**config.mk**
```make
export PLATFORM = ihp-sg13g2
export DESIGN_NAME = apb_cmd_master
export DESIGN_NICKNAME = d
export VERILOG_FILES = /design/src/rtl/apb_pkg.sv /design/src/rtl/apb_wait_timer.sv /design/src/rtl/apb_cmd_master.sv
export SDC_FILE = /design/constraint.sdc
export NUM_CORES = 1
export LEC_CHECK = 0
export BUFFER_PORTS_ARGS = -buffer_cell sg13g2_buf_4
export CAP_MARGIN = 20
export CORE_MARGIN = 22
export CORE_UTILIZATION = 52
export DETAILED_ROUTE_END_ITERATION = 10
export PLACE_DENSITY = 0.95
export SLEW_MARGIN = 20
export SYNTH_ARGS = -nofsm -noshare
export SYNTH_HDL_FRONTEND = slang
export SYNTH_HIERARCHICAL = 1
export SYNTH_SLANG_ARGS = --single-unit
```
**constraint.sdc**
```tcl
create_clock -name Pclk -period 1.65 [get_ports Pclk]
set_input_delay 0.165 -clock Pclk [delete_from_list [all_inputs] [get_ports Pclk]]
set_output_delay 0.165 -clock Pclk [all_outputs]
set_load 0.1 [all_outputs]
```
**src/rtl/apb_pkg.sv**
```systemverilog
// Shared APB definitions: FSM state encoding and default bus widths.
// Used by both the command master and the APB memory slave.
package apb_pkg;

  localparam int APB_ADDR_W = 32;
  localparam int APB_DATA_W = 32;

  localparam logic [1:0] ST_IDLE   = 2'b00;
  localparam logic [1:0] ST_SETUP  = 2'b01;
  localparam logic [1:0] ST_ACCESS = 2'b10;

  typedef enum logic [1:0] {
    IDLE   = ST_IDLE,
    SETUP  = ST_SETUP,
    ACCESS = ST_ACCESS
  } apb_state_e;

  // Counter width able to hold 0..limit; at least one bit so a disabled
  // timer still elaborates.
  function automatic int cnt_width(input int limit);
    return (limit > 0) ? $clog2(limit + 1) : 1;
  endfunction

endpackage

```
**src/rtl/apb_wait_timer.sv**
```systemverilog
// ACCESS-phase wait counter: cleared on entry to ACCESS, incremented per
// wait cycle, flags the last allowed wait cycle.
module apb_wait_timer
  import apb_pkg::*;
#(
  parameter int TIMEOUT_CYC = 16
) (
  input  logic Pclk,
  input  logic Prst,
  input  logic clr,
  input  logic inc,
  output logic expired
);

  localparam int CNT_W = cnt_width(TIMEOUT_CYC);

  logic [CNT_W-1:0] count_q, count_d;

  always_comb begin
    count_d = count_q;
    if (clr) begin
      count_d = '0;
    end else if (inc) begin
      count_d = count_q + CNT_W'(1);
    end
  end

  always_ff @(posedge Pclk or negedge Prst) begin
    if (!Prst) begin
      count_q <= '0;
    end else begin
      count_q <= count_d;
    end
  end

  // A limit of zero disables the abort path entirely.
  generate
    if (TIMEOUT_CYC == 0) begin : g_no_timeout
      assign expired = 1'b0;
    end else begin : g_timeout
      localparam logic [CNT_W-1:0] LIMIT = CNT_W'(TIMEOUT_CYC - 1);
      assign expired = (count_q == LIMIT);
    end
  endgenerate

endmodule

```
**src/rtl/apb_cmd_master.sv**
```systemverilog
// APB requester: turns one valid/ready command into one APB transfer and
// reports completion, slave error or timeout as a single-cycle response.
//
// state  | meaning
// IDLE   | bus idle, cmd_ready high, response pulse lands here
// SETUP  | Pselx=1, Penable=0 for exactly one cycle
// ACCESS | Pselx=1, Penable=1, waiting on Pready or the wait timer
module apb_cmd_master
  import apb_pkg::*;
#(
  parameter int ADDR_W      = APB_ADDR_W,
  parameter int DATA_W      = APB_DATA_W,
  parameter int TIMEOUT_CYC = 16
) (
  input  logic              Pclk,
  input  logic              Prst,
  input  logic              cmd_valid,
  output logic              cmd_ready,
  input  logic              cmd_write,
  input  logic [ADDR_W-1:0] cmd_addr,
  input  logic [DATA_W-1:0] cmd_wdata,
  output logic              rsp_valid,
  output logic [DATA_W-1:0] rsp_rdata,
  output logic              rsp_err,
  output logic              rsp_timeout,
  output logic [ADDR_W-1:0] Paddr,
  output logic              Pselx,
  output logic              Penable,
  output logic              Pwrite,
  output logic [DATA_W-1:0] Pwdata,
  input  logic              Pready,
  input  logic              Pslverr,
  input  logic [DATA_W-1:0] Prdata
);

  apb_state_e        state_q, state_d;
  logic [ADDR_W-1:0] paddr_q, paddr_d;
  logic              pwrite_q, pwrite_d;
  logic [DATA_W-1:0] pwdata_q, pwdata_d;
  logic              psel_q, psel_d;
  logic              penable_q, penable_d;
  logic              rsp_valid_q, rsp_valid_d;
  logic [DATA_W-1:0] rsp_rdata_q, rsp_rdata_d;
  logic              rsp_err_q, rsp_err_d;
  logic              rsp_timeout_q, rsp_timeout_d;

  logic timer_clr;
  logic timer_inc;
  logic timer_expired;

  apb_wait_timer #(
    .TIMEOUT_CYC (TIMEOUT_CYC)
  ) u_wait_timer (
    .Pclk    (Pclk),
    .Prst    (Prst),
    .clr     (timer_clr),
    .inc     (timer_inc),
    .expired (timer_expired)
  );

  assign cmd_ready = (state_q == IDLE);

  always_comb begin
    state_d       = state_q;
    paddr_d       = paddr_q;
    pwrite_d      = pwrite_q;
    pwdata_d      = pwdata_q;
    psel_d        = psel_q;
    penable_d     = penable_q;
    rsp_valid_d   = 1'b0;
    rsp_rdata_d   = rsp_rdata_q;
    rsp_err_d     = rsp_err_q;
    rsp_timeout_d = rsp_timeout_q;
    timer_clr     = 1'b0;
    timer_inc     = 1'b0;

    unique case (state_q)
      IDLE: begin
        if (cmd_valid && cmd_ready) begin
          paddr_d   = cmd_addr;
          pwrite_d  = cmd_write;
          pwdata_d  = cmd_wdata;
          psel_d    = 1'b1;
          penable_d = 1'b0;
          state_d   = SETUP;
        end
      end

      SETUP: begin
        penable_d = 1'b1;
        timer_clr = 1'b1;
        state_d   = ACCESS;
      end

      ACCESS: begin
        // Pready wins over the timer on the limit cycle.
        if (Pready) begin
          rsp_valid_d   = 1'b1;
          rsp_rdata_d   = pwrite_q ? '0 : Prdata;
          rsp_err_d     = Pslverr;
          rsp_timeout_d = 1'b0;
          psel_d        = 1'b0;
          penable_d     = 1'b0;
          state_d       = IDLE;
        end else if (timer_expired) begin
          rsp_valid_d   = 1'b1;
          rsp_rdata_d   = '0;
          rsp_err_d     = 1'b1;
          rsp_timeout_d = 1'b1;
          psel_d        = 1'b0;
          penable_d     = 1'b0;
          state_d       = IDLE;
        end else begin
          timer_inc = 1'b1;
        end
      end

      default: begin
        psel_d    = 1'b0;
        penable_d = 1'b0;
        state_d   = IDLE;
      end
    endcase
  end

  always_ff @(posedge Pclk or negedge Prst) begin
    if (!Prst) begin
      state_q       <= IDLE;
      paddr_q       <= '0;
      pwrite_q      <= 1'b0;
      pwdata_q      <= '0;
      psel_q        <= 1'b0;
      penable_q     <= 1'b0;
      rsp_valid_q   <= 1'b0;
      rsp_rdata_q   <= '0;
      rsp_err_q     <= 1'b0;
      rsp_timeout_q <= 1'b0;
    end else begin
      state_q       <= state_d;
      paddr_q       <= paddr_d;
      pwrite_q      <= pwrite_d;
      pwdata_q      <= pwdata_d;
      psel_q        <= psel_d;
      penable_q     <= penable_d;
      rsp_valid_q   <= rsp_valid_d;
      rsp_rdata_q   <= rsp_rdata_d;
      rsp_err_q     <= rsp_err_d;
      rsp_timeout_q <= rsp_timeout_d;
    end
  end

  assign Paddr       = paddr_q;
  assign Pwrite      = pwrite_q;
  assign Pwdata      = pwdata_q;
  assign Pselx       = psel_q;
  assign Penable     = penable_q;
  assign rsp_valid   = rsp_valid_q;
  assign rsp_rdata   = rsp_rdata_q;
  assign rsp_err     = rsp_err_q;
  assign rsp_timeout = rsp_timeout_q;

endmodule
```
==> flow_summary.json <==
{
  "outcome": "complete, but fails checks",
  "violations": "fanout limit",
  "ys_ff_latch": 108,
  "netlist_area_um2": 7870,
  "htree_levels": 4,
  "fin_util_pct": 80.7,
  "ant_nets": 0,
  "switching_share_pct": 43.2,
  "core_area_um2": 14900,
  "timing.critical_path.mode_cell": "nor2_1",
  "fmax_mhz": 721,
  "portBuffers": 204,
  "worstSetupPathType": "flip-flop to flip-flop",
  "dp_hpwl_mm": 16.1,
  "p_leak_nw": 326,
  "finalHoldViolCount": 0,
  "post_synth_inst_count": 287,
  "wl_per_cell_um": 35.9,
  "period_share_pct": 84.0,
  "cp-end-kind": "flip-flop",
  "yosysUniqueCellTypes": 26,
  "fin_crit_ns": 1.39,
  "skew_ns": 0.00348,
  "powerDensity_nw_per_um2": 1200,
  "crit_required_ns": 1.87,
  "drtPass1Iterations": 4,
  "power_switching_mw": 6.23,
  "clock_sinks": 108,
  "antennaDiodeCount": 0,
  "die_area_um2": 27900,
  "final_nets": 676,
  "drt_iter0_markers": 223,
  "cts_made_buffers": 17,
  "power.share.combinational_pct": 50.8,
  "ioPinCount": 205,
  "whs_ns": 0.0233,
  "die_y_um": 167,
  "intPower_mw": 8.20,
  "postCtsResizedCells": 0,
  "root_buffer": "buf_4",
  "cp.arrival_ns": 1.60,
  "design_area_um2": 12000,
  "start_kind": "flip-flop",
  "place_congestion": 0.617,
  "clock_path_buffers": 2,
  "cp_top_family": "simple AND/OR/NAND/NOR gates",
  "cts_setup_buffers": 0,
  "fin_cells": 576,
  "syn_nets": 389,
  "cp_slowest_cell": "dfrbpq_1",
  "grt_pass1_wl_mm": 27.7,
  "antenna_found_initial": 0,
  "initial_utilization_pct": 52.9,
  "tightestPinTransition_ns": 0.240,
  "critical_path.cell_chain": "nand4_1 -> nor2_1 -> nor2_1 -> nand2b_1 -> inv_4 -> buf_1 -> mux2_1",
  "via_per_inst": 5.53,
  "critPathBufInv": 2,
  "setup_viol": 0,
  "die_x_um": 167,
  "power_frac_clock_pct": 9.4,
  "pwr-share-seq_pct": 39.8,
  "drv_fanout": 1,
  "cts_tree": "done",
  "place_inst": 516,
  "finalMaxSlewViolations": 0,
  "dr_total_vias": 3186,
  "ys_seq_area_share_pct": 67.2,
  "grt_pass1_vias": 3365,
  "synth_warnings": 4,
  "dpl-instance-area_um2": 10900,
  "grt_max_degree": 17,
  "row_count": 32,
  "clock_latency_ns": 0.33,
  "drive_above_1_share_pct": 40.5,
  "syn_area_per_cell_um2": 27.4,
  "grtUsageTotal_pct": 9.21,
  "grt.overflow.total": 0,
  "rsz0062_at_grt": "false",
  "syn_to_final_growth_pct": 52.3,
  "vdd_drop_max_mv": 23.3,
  "clkTransAtPathRegs_ns": 0.04,
  "slew_headroom_pct": 90.4,
  "tns_ns": 0,
  "drc": 0,
  "nWellTaps": 0,
  "hp-class": "primary input to flip-flop",
  "crit_path_max_fanout": 8,
  "maxCapViolCount": 0,
  "slowest_delay_ns": 0.23,
  "drt-total-wl_mm": 20.7
}
[through the flow]
step | power, mW | worst slack, ns
5_1_grt | 14.8 | 0.167
6_report | 14.4 | 0.264
3_5_place_dp | 13.0 | 0.264
3_3_place_gp | 12.9 | 0.346
4_1_cts | 14.4 | 0.265
2_1_floorplan | 10.9 | 0.121
[what timing repair did]
item,CTS,global route
hold buffers,1,38
endpoints found under the hold margin,1,38
setup endpoints to repair,0,0
[power by group through the flow]
stage          Combinational (mW)  Sequential (mW)  Clock (mW)
4_1_cts                      7.29             5.74        1.36
5_1_grt                      7.55             5.84        1.45
3_5_place_dp                 7.28             5.76           0
2_1_floorplan                1.26             9.67           0
6_report                     7.33             5.74        1.35
3_3_place_gp                 7.18             5.72           0
[synthesized netlist by cell type]
master      n  area, um2
nand2_2     1       10.9
nor2b_2     2       25.4
nor2b_1     1       9.07
nand3_1     1       9.07
inv_4       1       10.9
buf_1       3       21.8
mux2_2      2       39.9
and2_1     33        299
nor2_1      7       50.8
buf_2       3       27.2
nand2b_1    1       9.07
nand4_1     2       21.8
inv_1       6       32.7
nand2_1     2       14.5
xnor2_1     1       14.5
buf_4       4       58.1
nor2_2      1       10.9
a21o_1      1       12.7
o21ai_1     1       9.07
mux2_1     95       1720
a21oi_1     2       18.1
a22oi_1     2       21.7
dfrbpq_1  108       5290
xor2_1      3       43.5
or3_1       1       12.7
buf_8       3       70.8
[cell usage in the layout, fill, tap and decap left out]
| master | instances |
|---|---|
| o21ai_1 | 1 |
| a22oi_1 | 2 |
| nand2b_1 | 1 |
| dlygate4sd3_1 | 39 |
| a21o_1 | 1 |
| buf_4 | 205 |
| dfrbpq_1 | 108 |
| buf_8 | 16 |
| xnor2_1 | 1 |
| mux2_2 | 2 |
| a21oi_1 | 2 |
| xor2_1 | 3 |
| nor2_1 | 7 |
| nand2_2 | 1 |
| inv_4 | 1 |
| and2_1 | 33 |
| nand2_1 | 2 |
| buf_2 | 5 |
| nor2b_1 | 1 |
| mux2_1 | 95 |
| nand4_1 | 2 |
| inv_1 | 10 |
| nor2_2 | 1 |
| or3_1 | 1 |
| nand3_1 | 1 |
| nor2b_2 | 2 |
| buf_1 | 33 |
[flip-flops by register name (all words and copies together) (netlist names)]
signal / flops
state_q: 2
u_wait_timer/count_q: 5
Pwrite: 1
Pselx: 1
rsp_rdata: 32
Pwdata: 32
Paddr: 32
rsp_err: 1
rsp_valid: 1
rsp_timeout: 1
[cell type report]
type | instances | area [um2]
multi-input cells | 159 | 2360
fillers | 442 | 2880
clock inverters | 4 | 21.8
repair buffers | 281 | 3880
inverters | 7 | 43.5
flip-flops and latches | 108 | 5290
clock buffers | 17 | 392
[kinds of logic (layout without fill, tap and decap cells)]
| family | Yosys count | count (layout) | share of synthesized area (%) |
|---|---|---|---|
| flops | 108 | 108 | 67.2 |
| buf+inv | 20 | 309 | 2.81 |
| mux | 97 | 97 | 22.4 |
| compound gates | 6 | 6 | 0.783 |
| simple gates | 52 | 52 | 6.02 |
| xor+xnor | 4 | 4 | 0.738 |
[routing by layer]
layer / vias up / wire length, um / track usage (%)
Metal3: 45 / 8150 / 13.6
Metal2: 1489 / 12100 / 24.3
Metal1: 1652 / - / -
Metal4: 0 / 396 / 0.243
Metal5: - / 0 / 0
[final timing paths]
| path | depth (start not counted) | start | endpoint | slack, ns |
|---|---|---|---|---|
| setup / recovery | 7 | u_wait_timer/count_q[0] | rsp_rdata[21] | 0.26 |
| hold / removal | 2 | cmd_addr[18] | Paddr[18] | 0.02 |
| setup reg to reg | 7 | u_wait_timer/count_q[0] | rsp_rdata[21] | 0.26 |
| hold reg to reg | 2 | Pselx | Pselx | 0.30 |
| max in group asynchronous | 4 | Prst | Paddr[9] | 0.67 |
| min in group asynchronous | 2 | Prst | Pwdata[12] | 0.42 |
Power figures use the tool's default switching activity.
